This run uses the ASAP7 PDK with modified .lib files. The gates' delay, capacitance and power values were changed, so the results differ from those of the original ASAP7. The other PDK files (.lef, .gds, wire RC) are unchanged.

--- config.mk ---
export PLATFORM = asap7
export DESIGN_NAME = auto_brightness_ctrl
export DESIGN_NICKNAME = d
export VERILOG_FILES = /design/src/rtl/auto_brightness_ctrl.sv
export SDC_FILE = /design/constraint.sdc
export NUM_CORES = 1
export LEC_CHECK = 0
export ABC_CLOCK_PERIOD_IN_PS = 1960
export BUFFER_PORTS_ARGS = -buffer_cell BUFx2_ASAP7_75t_R
export CORE_ASPECT_RATIO = 1.2
export CORE_MARGIN = 1.5
export CORE_UTILIZATION = 55
export CORNER = TC
export DETAILED_ROUTE_END_ITERATION = 10
export PLACE_DENSITY_LB_ADDON = 0.05
export SLEW_MARGIN = 20
export SYNTH_ARGS = -nofsm -noshare
export SYNTH_HDL_FRONTEND = slang
export SYNTH_SLANG_ARGS = --single-unit
export TC_NLDM_LIB_FILES = /design/modified/asap7sc7p5t_AO_RVT_TT_nldm_211120.lib /design/modified/asap7sc7p5t_INVBUF_RVT_TT_nldm_220122.lib /design/modified/asap7sc7p5t_OA_RVT_TT_nldm_211120.lib /design/modified/asap7sc7p5t_SIMPLE_RVT_TT_nldm_211120.lib /design/modified/asap7sc7p5t_SEQ_RVT_TT_nldm_220123.lib
--- constraint.sdc ---
# times in ps, capacitances in fF
create_clock -name clk -period 1960 [get_ports clk]
set_clock_uncertainty 20 [all_clocks]
set_input_delay 196 -clock clk [delete_from_list [all_inputs] [get_ports clk]]
set_output_delay 196 -clock clk [all_outputs]
set_load 2 [all_outputs]
--- src/rtl/auto_brightness_ctrl.sv ---
// rtl/auto_brightness_ctrl.sv - frame mean-luma measurement driving binc/bdec step pulses
// Optional LUMA_WEIGHTED_EN selects (2R+5G+B)>>3 luma instead of (R+2G+B)>>2.
module auto_brightness_ctrl #(
  parameter int LOG2_PIX   = 16,
  parameter int HYST       = 8,
  parameter int STEP_SHIFT = 4,
  parameter int MAX_STEPS  = 4,
  parameter int PULSE_GAP  = 3
) (
  input  logic       clk,
  input  logic       reset,
  input  logic       enable,
  input  logic       pix_valid,
  input  logic [7:0] R,
  input  logic [7:0] G,
  input  logic [7:0] B,
  input  logic       frame_en,
  input  logic [7:0] target,
  output logic       binc,
  output logic       bdec,
  output logic [7:0] avg_luma,
  output logic       avg_valid
);

  localparam int SW = 8 + LOG2_PIX;
  localparam int GW = $clog2(PULSE_GAP + 1);

  typedef enum logic [1:0] {IDLE, EVAL, PULSE, GAP} state_t;

  state_t            state, state_next;
  logic [7:0]        luma;
  logic [SW-1:0]     sum, sum_next;
  logic [LOG2_PIX:0] pix_cnt, cnt_next;
  logic              take, full;
  logic [7:0]        snap;
  logic [8:0]        diff, mag, raw;
  logic [3:0]        steps, steps_left;
  logic [GW-1:0]     gap_cnt;
  logic              dir_up;
  logic              clear;

`ifdef LUMA_WEIGHTED_EN
  logic [10:0] luma_wide;
  assign luma_wide = {2'b0, R, 1'b0} + {1'b0, G, 2'b0} + {3'b0, G} + {3'b0, B};
  assign luma      = luma_wide[10:3];
`else
  logic [9:0] luma_wide;
  assign luma_wide = {2'b0, R} + {1'b0, G, 1'b0} + {2'b0, B};
  assign luma      = luma_wide[9:2];
`endif

  assign clear = reset || !enable;

  // The pixel coinciding with frame_en still belongs to the closing frame.
  assign take     = pix_valid && !pix_cnt[LOG2_PIX];
  assign sum_next = sum + (take ? {{LOG2_PIX{1'b0}}, luma} : {SW{1'b0}});
  assign cnt_next = pix_cnt + {{LOG2_PIX{1'b0}}, take};
  assign full     = cnt_next[LOG2_PIX];

  always_ff @(posedge clk) begin
    if (clear) begin
      sum     <= '0;
      pix_cnt <= '0;
      snap    <= '0;
    end else if (frame_en) begin
      sum     <= '0;
      pix_cnt <= '0;
      snap    <= sum_next[SW-1:LOG2_PIX];
    end else begin
      sum     <= sum_next;
      pix_cnt <= cnt_next;
    end
  end

  always_comb begin
    diff  = {1'b0, snap} - {1'b0, target};
    mag   = diff[8] ? (9'd0 - diff) : diff;
    raw   = ((mag - 9'(HYST)) >> STEP_SHIFT) + 9'd1;
    steps = 4'd0;
    if (mag > 9'(HYST))
      steps = (raw > 9'(MAX_STEPS)) ? 4'(MAX_STEPS) : raw[3:0];
  end

  always_comb begin
    state_next = state;
    case (state)
      IDLE:  state_next = IDLE;
      EVAL:  state_next = (steps == 4'd0) ? IDLE : PULSE;
      PULSE: state_next = (steps_left == 4'd1) ? IDLE : GAP;
      GAP:   state_next = (gap_cnt == GW'(1)) ? PULSE : GAP;
      default: state_next = IDLE;
    endcase
    // A new frame boundary always preempts whatever train is in flight.
    if (frame_en)
      state_next = full ? EVAL : IDLE;
    binc = (state == PULSE) && dir_up && !frame_en && !clear;
    bdec = (state == PULSE) && !dir_up && !frame_en && !clear;
  end

  always_ff @(posedge clk) begin
    if (clear) begin
      state      <= IDLE;
      steps_left <= '0;
      gap_cnt    <= '0;
      dir_up     <= 1'b0;
      avg_luma   <= '0;
      avg_valid  <= 1'b0;
    end else begin
      state     <= state_next;
      avg_valid <= 1'b0;
      case (state)
        EVAL: begin
          avg_luma   <= snap;
          avg_valid  <= 1'b1;
          steps_left <= steps;
          dir_up     <= diff[8];
        end
        PULSE: begin
          steps_left <= steps_left - 4'd1;
          gap_cnt    <= GW'(PULSE_GAP);
        end
        GAP:     gap_cnt <= gap_cnt - GW'(1);
        default: ;
      endcase
    end
  end

endmodule

--- asap7_excerpts/config.mk ---
# Some lines of asap7/config.mk
# A value set with ?= is a default, which the design's own settings replace.
export DONT_USE_CELLS          = *x1p*_ASAP7* *xp*_ASAP7*
export DONT_USE_CELLS          += SDF* ICG*
export MIN_ROUTING_LAYER       ?= M2
export MIN_CLK_ROUTING_LAYER   ?= M4
export MAX_ROUTING_LAYER       ?= M7
--- asap7_excerpts/tech.lef ---
# Some lines of asap7/lef/asap7_tech_1x_201209.lef
LAYER M2
  TYPE ROUTING ;
  DIRECTION HORIZONTAL ;
  WIDTH 0.018 ;
  PITCH 0.045 0.036 ;
END M2
LAYER M3
  TYPE ROUTING ;
  DIRECTION VERTICAL ;
  PITCH 0.036 ;
  WIDTH 0.018 ;
END M3
LAYER M4
  TYPE ROUTING ;
  DIRECTION HORIZONTAL ;
  PITCH 0.048 ;
  WIDTH 0.024 ;
END M4
LAYER M5
  TYPE ROUTING ;
  DIRECTION VERTICAL ;
  PITCH 0.048 ;
  WIDTH 0.024 ;
END M5
LAYER M6
  TYPE ROUTING ;
  DIRECTION HORIZONTAL ;
  PITCH 0.064 ;
  WIDTH 0.032 ;
END M6
LAYER M7
  TYPE ROUTING ;
  DIRECTION VERTICAL ;
  PITCH 0.064 ;
  WIDTH 0.032 ;
  TYPE ROUTING ;
  DIRECTION VERTICAL ;
END M7
# Some lines of asap7/lef/asap7sc7p5t_28_R_1x_220121a.lef
SITE asap7sc7p5t
  CLASS CORE ;
  SIZE 0.054 BY 0.270 ;
END asap7sc7p5t
--- asap7_excerpts/setRC.tcl ---
# Some lines of asap7/setRC.tcl
# kohm/um and fF/um, for estimates until the routed wires are extracted.
set_layer_rc -layer M2 -resistance 4.62311E-02 -capacitance 1.84542E-01
set_layer_rc -layer M3 -resistance 3.63251E-02 -capacitance 1.53955E-01
set_layer_rc -layer M4 -resistance 2.03083E-02 -capacitance 1.89434E-01
set_layer_rc -layer M5 -resistance 1.93005E-02 -capacitance 1.71593E-01
set_layer_rc -layer M6 -resistance 1.18619E-02 -capacitance 1.76146E-01
set_layer_rc -layer M7 -resistance 1.25311E-02 -capacitance 1.47030E-01
set_wire_rc -signal -resistance 3.23151E-02 -capacitance 1.73323E-01
set_wire_rc -clock -resistance 5.13971E-02 -capacitance 1.44549E-01
--- asap7_excerpts/modified/cells.lib ---
/* Modified .lib (not the original ASAP7 values) */
/* Excerpt of the modified library that the flow read. It holds, for a selection of cell families,
   the type with the most instances after synthesis. It also covers part of the worst setup path
   after layout. Some of that path's arcs have their delay table, with only the index points near
   the path's slews and loads. Where several tables fit an arc's edges, the slowest sets its delay;
   tables that set no delay on this path are left out. The other tables are samples, cut to their
   first index points. All files have the units and conditions of the first. Everything else is left
   out. */
/* /design/modified/asap7sc7p5t_AO_RVT_TT_nldm_211120.lib (modified) */
library (asap7sc7p5t_AO_RVT_TT_nldm_211120) {
  delay_model : table_lookup;
  capacitive_load_unit (1,ff);
  leakage_power_unit : "1pW";
  time_unit : "1ps";
  voltage_unit : "1V";
  nom_voltage : 0.7;
  lu_table_template (delay_template_7x7_x1) {
    variable_1 : input_net_transition;
    variable_2 : total_output_net_capacitance;
  }
  cell (AO21x1_ASAP7_75t_R) {
    area : 0.08748;
    leakage_power () {
      value : 252.373;
    }
    pin (Y) {
      direction : output;
      function : "(A1 * A2) + (B)";
    }
    pin (A1) {
      direction : input;
      capacitance : 0.572706;
      rise_capacitance : 0.572706;
      fall_capacitance : 0.563903;
    }
    pin (A2) {
      direction : input;
      capacitance : 0.587121;
      rise_capacitance : 0.587121;
      fall_capacitance : 0.586698;
    }
    pin (B) {
      direction : input;
      capacitance : 0.587859;
      rise_capacitance : 0.581445;
      fall_capacitance : 0.587859;
    }
  }
  cell (AOI21x1_ASAP7_75t_R) {
    area : 0.11664;
    pin (Y) {
      direction : output;
      function : "(!A1 * !B) + (!A2 * !B)";
      timing () {
        related_pin : "A2";
        timing_sense : negative_unate;
        timing_type : combinational;
        cell_fall (delay_template_7x7_x1) {
          index_1 ("10, 20, 40");
          index_2 ("1.44, 2.88");
          values ( \
            "21.61, 29.6564", \
            "25.9211, 34.3396", \
            "32.552, 42.3554" \
          );
        }
      }
    }
    pin (A1) {
      direction : input;
      capacitance : 1.1459;
      rise_capacitance : 1.13179;
      fall_capacitance : 1.1459;
    }
    pin (A2) {
      direction : input;
      capacitance : 0.992188;
      rise_capacitance : 0.992188;
      fall_capacitance : 0.991339;
    }
    pin (B) {
      direction : input;
      capacitance : 1.1684;
      rise_capacitance : 1.1684;
      fall_capacitance : 1.16637;
    }
  }
}
/* /design/modified/asap7sc7p5t_INVBUF_RVT_TT_nldm_220122.lib (modified) */
library (asap7sc7p5t_INVBUF_RVT_TT_nldm_211120) {
  lu_table_template (delay_template_7x7_x1) {
    variable_1 : input_net_transition;
    variable_2 : total_output_net_capacitance;
  }
  power_lut_template (power_template_7x7_x1) {
    variable_1 : input_transition_time;
    variable_2 : total_output_net_capacitance;
  }
  cell (BUFx2_ASAP7_75t_R) {
    area : 0.0729;
    leakage_power () {
      value : 266.031;
    }
    pin (Y) {
      direction : output;
      function : "A";
      timing () {
        related_pin : "A";
        timing_sense : positive_unate;
        timing_type : combinational;
        cell_rise (delay_template_7x7_x1) {
          index_1 ("5, 10, 20");
          index_2 ("1.44, 2.88");
          values ( \
            "32.0501, 38.3251", \
            "35.4144, 41.5576", \
            "41.5284, 47.7131" \
          );
        }
      }
      internal_power () {
        related_pin : "A";
        rise_power (power_template_7x7_x1) {
          index_1 ("5, 10, 20");
          index_2 ("1.44, 2.88, 5.76");
          values ( \
            "0.276331, 0.289545, 0.301478", \
            "0.270535, 0.282653, 0.296166", \
            "0.258472, 0.266207, 0.274884" \
          );
        }
      }
    }
    pin (A) {
      direction : input;
      capacitance : 0.438109;
      rise_capacitance : 0.438109;
      fall_capacitance : 0.438069;
    }
  }
  cell (INVx1_ASAP7_75t_R) {
    area : 0.04374;
    leakage_power () {
      value : 91.0627;
    }
    pin (Y) {
      direction : output;
      function : "!A";
      timing () {
        related_pin : "A";
        timing_sense : negative_unate;
        timing_type : combinational;
        cell_fall (delay_template_7x7_x1) {
          index_1 ("10, 20, 40, 80, 160, 320");
          index_2 ("0.72, 1.44, 2.88");
          values ( \
            "11.5695, 15.2394, 22.2552", \
            "15.1592, 20.0615, 27.6026", \
            "19.9035, 26.7339, 36.8748", \
            "26.0363, 35.5769, 49.7949", \
            "33.7777, 46.8584, 66.5482", \
            "42.9111, 60.7484, 87.8776" \
          );
        }
      }
    }
    pin (A) {
      direction : input;
      capacitance : 0.564134;
      rise_capacitance : 0.564134;
      fall_capacitance : 0.563879;
    }
  }
}
/* /design/modified/asap7sc7p5t_OA_RVT_TT_nldm_211120.lib (modified) */
library (asap7sc7p5t_OA_RVT_TT_nldm_211120) {
  lu_table_template (delay_template_7x7_x1) {
    variable_1 : input_net_transition;
    variable_2 : total_output_net_capacitance;
  }
  cell (OA211x2_ASAP7_75t_R) {
    area : 0.11664;
    leakage_power () {
      value : 301.047;
    }
    pin (Y) {
      direction : output;
      function : "(A1 * B * C) + (A2 * B * C)";
      timing () {
        related_pin : "A1";
        timing_sense : positive_unate;
        timing_type : combinational;
        cell_rise (delay_template_7x7_x1) {
          index_1 ("5, 10, 20");
          index_2 ("1.44, 2.88, 5.76");
          values ( \
            "35.9479, 41.6688, 51.2205", \
            "37.8733, 43.6014, 53.1417", \
            "42.1026, 47.81, 57.3222" \
          );
        }
      }
    }
    pin (A1) {
      direction : input;
      capacitance : 0.366069;
      rise_capacitance : 0.362342;
      fall_capacitance : 0.366069;
    }
    pin (A2) {
      direction : input;
      capacitance : 0.387681;
      rise_capacitance : 0.387488;
      fall_capacitance : 0.387681;
    }
    pin (B) {
      direction : input;
      capacitance : 0.295359;
      rise_capacitance : 0.295359;
      fall_capacitance : 0.290662;
    }
    pin (C) {
      direction : input;
      capacitance : 0.303341;
      rise_capacitance : 0.303341;
      fall_capacitance : 0.296892;
    }
  }
}
/* /design/modified/asap7sc7p5t_SIMPLE_RVT_TT_nldm_211120.lib (modified) */
library (asap7sc7p5t_SIMPLE_RVT_TT_nldm_211120) {
  lu_table_template (delay_template_7x7_x1) {
    variable_1 : input_net_transition;
    variable_2 : total_output_net_capacitance;
  }
  power_lut_template (power_template_7x7_x1) {
    variable_1 : input_transition_time;
    variable_2 : total_output_net_capacitance;
  }
  cell (AND3x1_ASAP7_75t_R) {
    area : 0.08748;
    leakage_power () {
      value : 177.338;
    }
    pin (Y) {
      direction : output;
      function : "(A * B * C)";
    }
    pin (A) {
      direction : input;
      capacitance : 0.436419;
      rise_capacitance : 0.435935;
      fall_capacitance : 0.436419;
    }
    pin (B) {
      direction : input;
      capacitance : 0.409231;
      rise_capacitance : 0.409231;
      fall_capacitance : 0.400415;
    }
    pin (C) {
      direction : input;
      capacitance : 0.408695;
      rise_capacitance : 0.408695;
      fall_capacitance : 0.399065;
    }
  }
  cell (AND5x1_ASAP7_75t_R) {
    area : 0.11664;
    pin (Y) {
      direction : output;
      function : "(A * B * C * D * E)";
      timing () {
        related_pin : "D";
        timing_sense : positive_unate;
        timing_type : combinational;
        cell_rise (delay_template_7x7_x1) {
          index_1 ("160, 320");
          index_2 ("5.76, 11.52, 23.04");
          values ( \
            "116.935, 152.412, 221.14", \
            "132.06, 168.012, 237.019" \
          );
        }
      }
    }
    pin (A) {
      direction : input;
      capacitance : 0.381436;
      rise_capacitance : 0.380022;
      fall_capacitance : 0.381436;
    }
    pin (B) {
      direction : input;
      capacitance : 0.34607;
      rise_capacitance : 0.34607;
      fall_capacitance : 0.338165;
    }
    pin (C) {
      direction : input;
      capacitance : 0.345383;
      rise_capacitance : 0.345383;
      fall_capacitance : 0.336616;
    }
    pin (D) {
      direction : input;
      capacitance : 0.346448;
      rise_capacitance : 0.346448;
      fall_capacitance : 0.336898;
    }
    pin (E) {
      direction : input;
      capacitance : 0.373718;
      rise_capacitance : 0.373718;
      fall_capacitance : 0.363425;
    }
  }
  cell (MAJx2_ASAP7_75t_R) {
    area : 0.13122;
    leakage_power () {
      value : 232.036;
    }
    pin (Y) {
      direction : output;
      function : "(A * B) + (A * C) + (B * C)";
      timing () {
        related_pin : "C";
        timing_sense : positive_unate;
        timing_type : combinational;
        when : "(!A * B)";
        cell_fall (delay_template_7x7_x1) {
          index_1 ("40, 80");
          index_2 ("1.44, 2.88, 5.76");
          values ( \
            "68.8568, 75.4865, 86.4656", \
            "83.4789, 90.4156, 101.846" \
          );
        }
      }
    }
    pin (A) {
      direction : input;
      capacitance : 0.519928;
      rise_capacitance : 0.519611;
      fall_capacitance : 0.519928;
    }
    pin (B) {
      direction : input;
      capacitance : 0.981108;
      rise_capacitance : 0.97333;
      fall_capacitance : 0.981108;
    }
    pin (C) {
      direction : input;
      capacitance : 0.834339;
      rise_capacitance : 0.834339;
      fall_capacitance : 0.833615;
    }
  }
  cell (NAND2x1_ASAP7_75t_R) {
    area : 0.08748;
    leakage_power () {
      value : 138.678;
    }
    pin (Y) {
      direction : output;
      function : "(!A) + (!B)";
      timing () {
        related_pin : "A";
        timing_sense : negative_unate;
        timing_type : combinational;
        cell_rise (delay_template_7x7_x1) {
          index_1 ("5, 10");
          index_2 ("0.72, 1.44, 2.88");
          values ( \
            "18.6788, 24.0143, 34.421", \
            "21.7665, 27.2772, 37.6492" \
          );
        }
      }
    }
    pin (A) {
      direction : input;
      capacitance : 0.910968;
      rise_capacitance : 0.910968;
      fall_capacitance : 0.877653;
    }
    pin (B) {
      direction : input;
      capacitance : 0.911105;
      rise_capacitance : 0.909736;
      fall_capacitance : 0.911105;
    }
  }
  cell (NOR2x1_ASAP7_75t_R) {
    area : 0.08748;
    leakage_power () {
      value : 117.35;
    }
    pin (Y) {
      direction : output;
      function : "(!A * !B)";
      timing () {
        related_pin : "A";
        timing_sense : negative_unate;
        timing_type : combinational;
        cell_rise (delay_template_7x7_x1) {
          index_1 ("5, 10");
          index_2 ("0.72, 1.44");
          values ( \
            "16.3332, 21.2707", \
            "18.9793, 23.9558" \
          );
        }
      }
    }
    pin (A) {
      direction : input;
      capacitance : 0.921251;
      rise_capacitance : 0.886644;
      fall_capacitance : 0.921251;
    }
    pin (B) {
      direction : input;
      capacitance : 0.935806;
      rise_capacitance : 0.935806;
      fall_capacitance : 0.933533;
    }
  }
  cell (OR3x1_ASAP7_75t_R) {
    area : 0.08748;
    leakage_power () {
      value : 181.767;
    }
    pin (Y) {
      direction : output;
      function : "(A) + (B) + (C)";
      timing () {
        related_pin : "B";
        timing_sense : positive_unate;
        timing_type : combinational;
        cell_fall (delay_template_7x7_x1) {
          index_1 ("20, 40, 80");
          index_2 ("1.44, 2.88, 5.76");
          values ( \
            "52.1753, 61.1363, 76.681", \
            "59.0066, 68.0411, 83.6363", \
            "69.4709, 78.8229, 94.8798" \
          );
        }
      }
    }
    pin (A) {
      direction : input;
      capacitance : 0.455462;
      rise_capacitance : 0.455462;
      fall_capacitance : 0.453847;
    }
    pin (B) {
      direction : input;
      capacitance : 0.425858;
      rise_capacitance : 0.417142;
      fall_capacitance : 0.425858;
    }
    pin (C) {
      direction : input;
      capacitance : 0.426078;
      rise_capacitance : 0.416549;
      fall_capacitance : 0.426078;
    }
  }
  cell (XNOR2x2_ASAP7_75t_R) {
    area : 0.16038;
    leakage_power () {
      value : 447.055;
    }
    pin (Y) {
      direction : output;
      function : "(A * B) + (!A * !B)";
      timing () {
        related_pin : "A";
        timing_sense : positive_unate;
        timing_type : combinational;
        when : "B";
        cell_rise (delay_template_7x7_x1) {
          index_1 ("5, 10, 20");
          index_2 ("1.44, 2.88, 5.76");
          values ( \
            "26.366, 30.8157, 38.4571", \
            "27.7562, 32.2053, 39.8482", \
            "30.463, 34.8973, 42.5119" \
          );
        }
      }
      internal_power () {
        related_pin : "B";
        when : "!A";
        rise_power (power_template_7x7_x1) {
          index_1 ("5, 10, 20");
          index_2 ("1.44, 2.88");
          values ( \
            "0.592526, 0.60201", \
            "0.587736, 0.596826", \
            "0.580681, 0.589772" \
          );
        }
      }
    }
    pin (A) {
      direction : input;
      capacitance : 0.661405;
      rise_capacitance : 0.658507;
      fall_capacitance : 0.661405;
    }
    pin (B) {
      direction : input;
      capacitance : 0.639437;
      rise_capacitance : 0.639437;
      fall_capacitance : 0.568324;
    }
  }
}
/* /design/modified/asap7sc7p5t_SEQ_RVT_TT_nldm_220123.lib (modified) */
library (asap7sc7p5t_SEQ_RVT_TT_nldm_220123) {
  lu_table_template (delay_template_7x7) {
    variable_1 : input_net_transition;
    variable_2 : total_output_net_capacitance;
  }
  power_lut_template (passive_power_template_7x1) {
    variable_1 : input_transition_time;
  }
  cell (DFFHQNx1_ASAP7_75t_R) {
    area : 0.2916;
    leakage_power () {
      value : 275.684;
    }
    pin (QN) {
      direction : output;
      function : "IQN";
      timing () {
        related_pin : "CLK";
        timing_sense : non_unate;
        timing_type : rising_edge;
        cell_rise (delay_template_7x7) {
          index_1 ("5, 10");
          index_2 ("0.72, 1.44");
          values ( \
            "77.3612, 85.4015", \
            "80.2086, 88.258" \
          );
        }
      }
    }
    pin (CLK) {
      direction : input;
      capacitance : 0.465241;
      rise_capacitance : 0.464978;
      fall_capacitance : 0.465241;
      internal_power () {
        when : "(!D * !QN)";
        fall_power (passive_power_template_7x1) {
          index_1 ("5, 10");
          values ( \
            "0.791895, 0.787159" \
          );
        }
      }
    }
    pin (D) {
      direction : input;
      capacitance : 0.547646;
      rise_capacitance : 0.547646;
      fall_capacitance : 0.544592;
    }
    ff (IQN,IQNN) {
      clocked_on : "CLK";
      next_state : "!D";
    }
  }
}
(results with the modified .lib)
==> The excerpt's cells in the synthesized netlist <==
{ "synth_cells_by_type": {"columns": ["cell", "n", "total_area_um2"], "rows": [
  ["INVx1", 74, 3.237],
  ["BUFx2", 72, 5.249],
  ["DFFHQNx1", 67, 19.537],
  ["AND3x1", 45, 3.937],
  ["AO21x1", 39, 3.412],
  ["OR3x1", 31, 2.712],
  ["XNOR2x2", 28, 4.491],
  ["NAND2x1", 28, 2.449],
  ["OA211x2", 20, 2.333],
  ["NOR2x1", 17, 1.487],
  ["MAJx2", 13, 1.706],
  ["AND5x1", 9, 1.050],
  ["AOI21x1", 5, 0.583],
  ["types not in the excerpt (31)", 155, 19.654],
  ["total", 603, 71.836]
]} }

==> Worst setup path after layout, arc by arc <==
With extracted wires. A load is pins plus wire; the timer also models wire resistance, so a delay can differ from the table's value at that load.
{ "layout_path_start": {"path_kind": "input port to flip-flop", "port_arrival_ps": 196.0} }
{ "layout_path_arcs": {"columns": ["cell", "arc", "edges", "wire_delay_in_ps", "input_transition_ps", "output_load_fF", "arc_delay_ps", "t_out_ps"], "rows": [
  ["BUFx2", "A->Y", "rise->rise", 0.0, 0.1, 0.58, 24.9, 221.0],
  ["INVx1", "A->Y", "rise->fall", 0.0, 13.1, 1.83, 18.6, 239.6],
  ["FAx1", "B->CON", "fall->rise", 0.1, 23.6, 4.18, 100.5, 340.3],
  ["FAx1", "CON->SN", "rise->fall", 0.0, 170.6, 1.92, 85.5, 425.8],
  ["INVx3", "A->Y", "fall->rise", 0.2, 114.6, 3.50, 43.0, 469.0],
  ["FAx1", "B->CON", "rise->fall", 0.2, 51.6, 2.43, 75.2, 544.4],
  ["FAx1", "CON->SN", "fall->rise", 0.0, 114.3, 0.67, 59.9, 604.3],
  ["INVx1", "A->Y", "rise->fall", 0.1, 91.4, 1.40, 36.5, 640.9],
  ["OR3x1", "B->Y", "fall->fall", 0.1, 42.4, 2.09, 63.6, 704.6],
  ["FAx1", "CI->CON", "fall->rise", 0.1, 34.6, 0.71, 51.7, 756.5],
  ["INVx1", "A->Y", "rise->fall", 0.1, 72.4, 1.34, 32.6, 789.1],
  ["FAx1", "CI->CON", "fall->rise", 0.1, 37.1, 3.75, 98.8, 888.0],
  ["FAx1", "B->CON", "rise->fall", 0.2, 159.9, 1.31, 96.2, 984.4],
  ["INVx1", "A->Y", "fall->rise", 0.1, 107.1, 1.02, 40.4, 1024.9],
  ["MAJx2", "B->Y", "rise->rise", 0.0, 47.3, 1.08, 66.2, 1091.1],
  ["AOI21x1", "A2->Y", "rise->fall", 0.1, 22.0, 1.70, 28.1, 1119.3],
  ["MAJx2", "C->Y", "fall->fall", 0.1, 49.9, 2.74, 78.4, 1197.9],
  ["AOI21x1", "A2->Y", "fall->rise", 0.3, 34.1, 11.10, 112.4, 1310.5],
  ["AND5x1", "D->Y", "rise->rise", 1.7, 206.2, 0.59, 89.3, 1401.6],
  ["AO221x1", "C->Y", "rise->rise", 0.0, 27.2, 0.70, 48.1, 1449.8]
]} }
{ "layout_capture": {"arrival_time_ps": 1449.8, "required_ps": 2037.8, "slack_ps": 587.9} }

(results with the modified .lib)
==> out/results.ini <==
[grt]
grt_pass1_wl_mm=1.969
grt_pass1_vias=4659
grt-ovfl-total=0
grt_use_total_pct=6.883
grt_max_degree=42

[pwr]
peakVddDrop_mv=0.6038
cellPowerDensity_nw_per_um2=1577
power.leakage_nw=108.6

[place]
hpwlAfterDp_um=902.6
place.gp.congestion=0.5287
port_buffers=47

[floorplanning]
start_util_pct=57.03
core_um2=126.0
num_io_pins=48
die-area_um2=208.4
die_x_um=13.43
rows=45
die_h_um=15.52

[logic_synthesis]
synth_area_um2=71.84
ys_ff_latch=67
synth_nets=651
synthFlopType=DFFHQNx1
synth_warnings=1
synthArstFlopShare_pct=0
synth_cells=603
syn_area_per_cell_um2=0.1191
ys_types=44
yosysSeqAreaShare_pct=27.20

[timing]
rsz0062_at_grt=no
setup_viol=0
tightest_slew_ps=206.2
slew_violations=0
min_period_ps=1372
fin_tns_setup_ps=0
relSlewSlack_pct=35.55
final-hold-violation-count=0
fin_crit_sh_pct=70.00
timing.fmax_mhz=728.8

[setup_path]
crit_arrival_ps=1450
regToRegSetupSlack_ps=913
crit_type=input port to register
worstReg2RegStart=pix_cnt[16]
required_ps=2038
r2r-end=snap[0]
reg2regPathDepth=13
start_kind=input port
path_max_fanout=15
cp-endpoint=snap[0]
cp-end-kind=register
crit_start=G[1]

[clock_tree]
insertion_delay_ps=127
hold_buffers=0
cts.sinks=67
cts_resized=0
numCtsBuffers=9
cts_setup_buffers=0
cts_tree=done
htreeDepth=3
root_buffer=BUFx4
clkTransAtPathRegs_ps=54
clk_path_buf_depth=2

[route]
postRouteAntennaNets=0
initialDrtViolationCount=103
wl_m4_um=56
wire_per_inst_um=1.719
wirelength_mm=1.176
vias_per_cell=6.867
vias=4697
drc=0
wl_m2_um=435
routed-wl-m3_um=638
first_pass_iters=4

[job]
cap_viol_max_count=0

[status]
outcome=completed

[layout]
nNetsFinal=637
area_growth_pct=4.140
diodes=0
drive_gt1_share_pct=35.19
finalCoreUtilization_pct=59.39
n_fill_cell=712

[min_path]
hold_path_class=register to register

through the flow:
step	setup WS [ps]	total power, W	area [um^2]	instances	hold slack (ps)
after floorplan	544.9	0.00008184	71.84	603	102.0
after global placement	502.7	0.00008493	72.58	668	84.31
after detailed placement	458.0	0.00008514	72.58	668	84.74
after CTS	587.6	0.0001185	74.81	684	84.40
after global routing	522.4	0.0001209	74.81	684	86.96
final	587.9	0.0001180	74.81	684	84.50
how the worst min path moves through the flow:
stage                     cells after the start         from  slack (ps)          end
after global placement                        2   pix_cnt[5]          84   pix_cnt[5]
after global routing                          2   pix_cnt[5]          87   pix_cnt[5]
final                                         2   pix_cnt[5]          85   pix_cnt[5]
after detailed placement                      2       sum[0]          85       sum[0]
after CTS                                     2       sum[0]          84       sum[0]
after floorplan                               2  pix_cnt[15]         102  pix_cnt[15]
routing by layer:
layer  GRT usage, %  vias up  part of all wire, %
M1                -     1960                    -
M2            13.25     2555                   37
M3            15.48      142                   54
M4            1.829       40                  4.8
M5            2.466        0                  3.9
M6                0        0                    0
M7                0        -                    0
placed cells by master (no fill, tap or decap), types with 3 or more instances in the layout:
cell / instances
OR2x2: 22
AND3x1: 45
OA211x2: 20
NOR2x1: 17
OAI21x1: 12
DFFHQNx1: 67
NOR3x1: 7
OR5x1: 3
AND2x2: 23
MAJx2: 13
XNOR2x2: 28
FAx1: 11
OA21x2: 14
OR3x1: 31
INVx8: 3
BUFx4: 9
OR4x1: 7
AOI211x1: 5
AO21x1: 39
AO32x1: 3
AOI21x1: 5
INVx1: 74
AO221x1: 13
NAND2x1: 28
XOR2x2: 11
AND5x1: 9
BUFx2: 47
registers in the layout, summed over array words and instances (netlist names):
| name | count |
|---|---|
| sum | 24 |
| pix_cnt | 17 |
| avg_luma | 8 |
| snap | 8 |
| steps_left | 4 |
| gap_cnt | 2 |
| state | 2 |
| avg_valid | 1 |
| dir_up | 1 |
cell families (layout without fill, tap and decap cells):
logic type / Yosys count / after routing / share of synthesized area, %
simple gates: 197 / 197 / 25.63
xor+xnor: 40 / 40 / 8.951
flops: 67 / 67 / 27.20
fa+ha+maj: 24 / 24 / 5.500
buf+inv: 150 / 141 / 12.32
compound gates: 125 / 125 / 20.40
cells in the mapped netlist (2+ instances only):
| master | number | area [um^2] |
|---|---|---|
| OR2x2 | 22 | 1.925 |
| XOR2x2 | 11 | 1.764 |
| AO21x1 | 39 | 3.412 |
| AND5x1 | 9 | 1.050 |
| AO221x1 | 13 | 1.895 |
| OR5x1 | 3 | 0.3499 |
| XNOR2x2 | 28 | 4.491 |
| AO32x1 | 3 | 0.3499 |
| AND4x1 | 2 | 0.2041 |
| INVx1 | 74 | 3.237 |
| NOR3x1 | 7 | 1.123 |
| MAJx2 | 13 | 1.706 |
| NAND2x1 | 28 | 2.449 |
| OA21x2 | 14 | 1.429 |
| AOI21x1 | 5 | 0.5832 |
| AND2x2 | 23 | 2.012 |
| NOR2x1 | 17 | 1.487 |
| AND3x1 | 45 | 3.937 |
| FAx1 | 11 | 2.245 |
| DFFHQNx1 | 67 | 19.54 |
| NAND2x2 | 2 | 0.2916 |
| OR4x1 | 7 | 0.7144 |
| OAI21x1 | 12 | 1.400 |
| OA211x2 | 20 | 2.333 |
| AO31x2 | 2 | 0.4666 |
| OR3x1 | 31 | 2.712 |
| BUFx2 | 72 | 5.249 |
| AOI211x1 | 5 | 0.8748 |
| OA22x2 | 2 | 0.2916 |
| AO22x1 | 2 | 0.2624 |
cell type report:
type / instances / area, um^2 / area share [%]
multi-input cells: 386 / 43.45 / 58.08
flip-flops and latches: 67 / 19.54 / 26.12
repair buffers: 49 / 3.601 / 4.814
inverters: 76 / 3.368 / 4.502
well taps: 90 / 2.624 / 3.508
clock inverters: 7 / 1.312 / 1.754
clock buffers: 9 / 0.9185 / 1.228
power by group:
part | leakage [nW] | switching [W] | internal (W)
clock network | 4.48 | 0.0000189 | 0.0000166
logic | 86.5 | 0.0000107 | 0.0000152
registers | 17.6 | 0.000000333 | 0.0000561
total | 109 | 0.0000300 | 0.0000879
critical path, cell delays in order:
cell and delay (ps):
BUFx2 25, INVx1 19, FAx1 186, INVx3 43, FAx1 135, INVx1 37
OR3x1 64, FAx1 52, INVx1 33, FAx1 99, FAx1 96, INVx1 40
MAJx2 66, AOI21x1 28, MAJx2 78, AOI21x1 112, AND5x1 89, AO221x1 48
No activity file was read; power rests on OpenSTA's default activity.
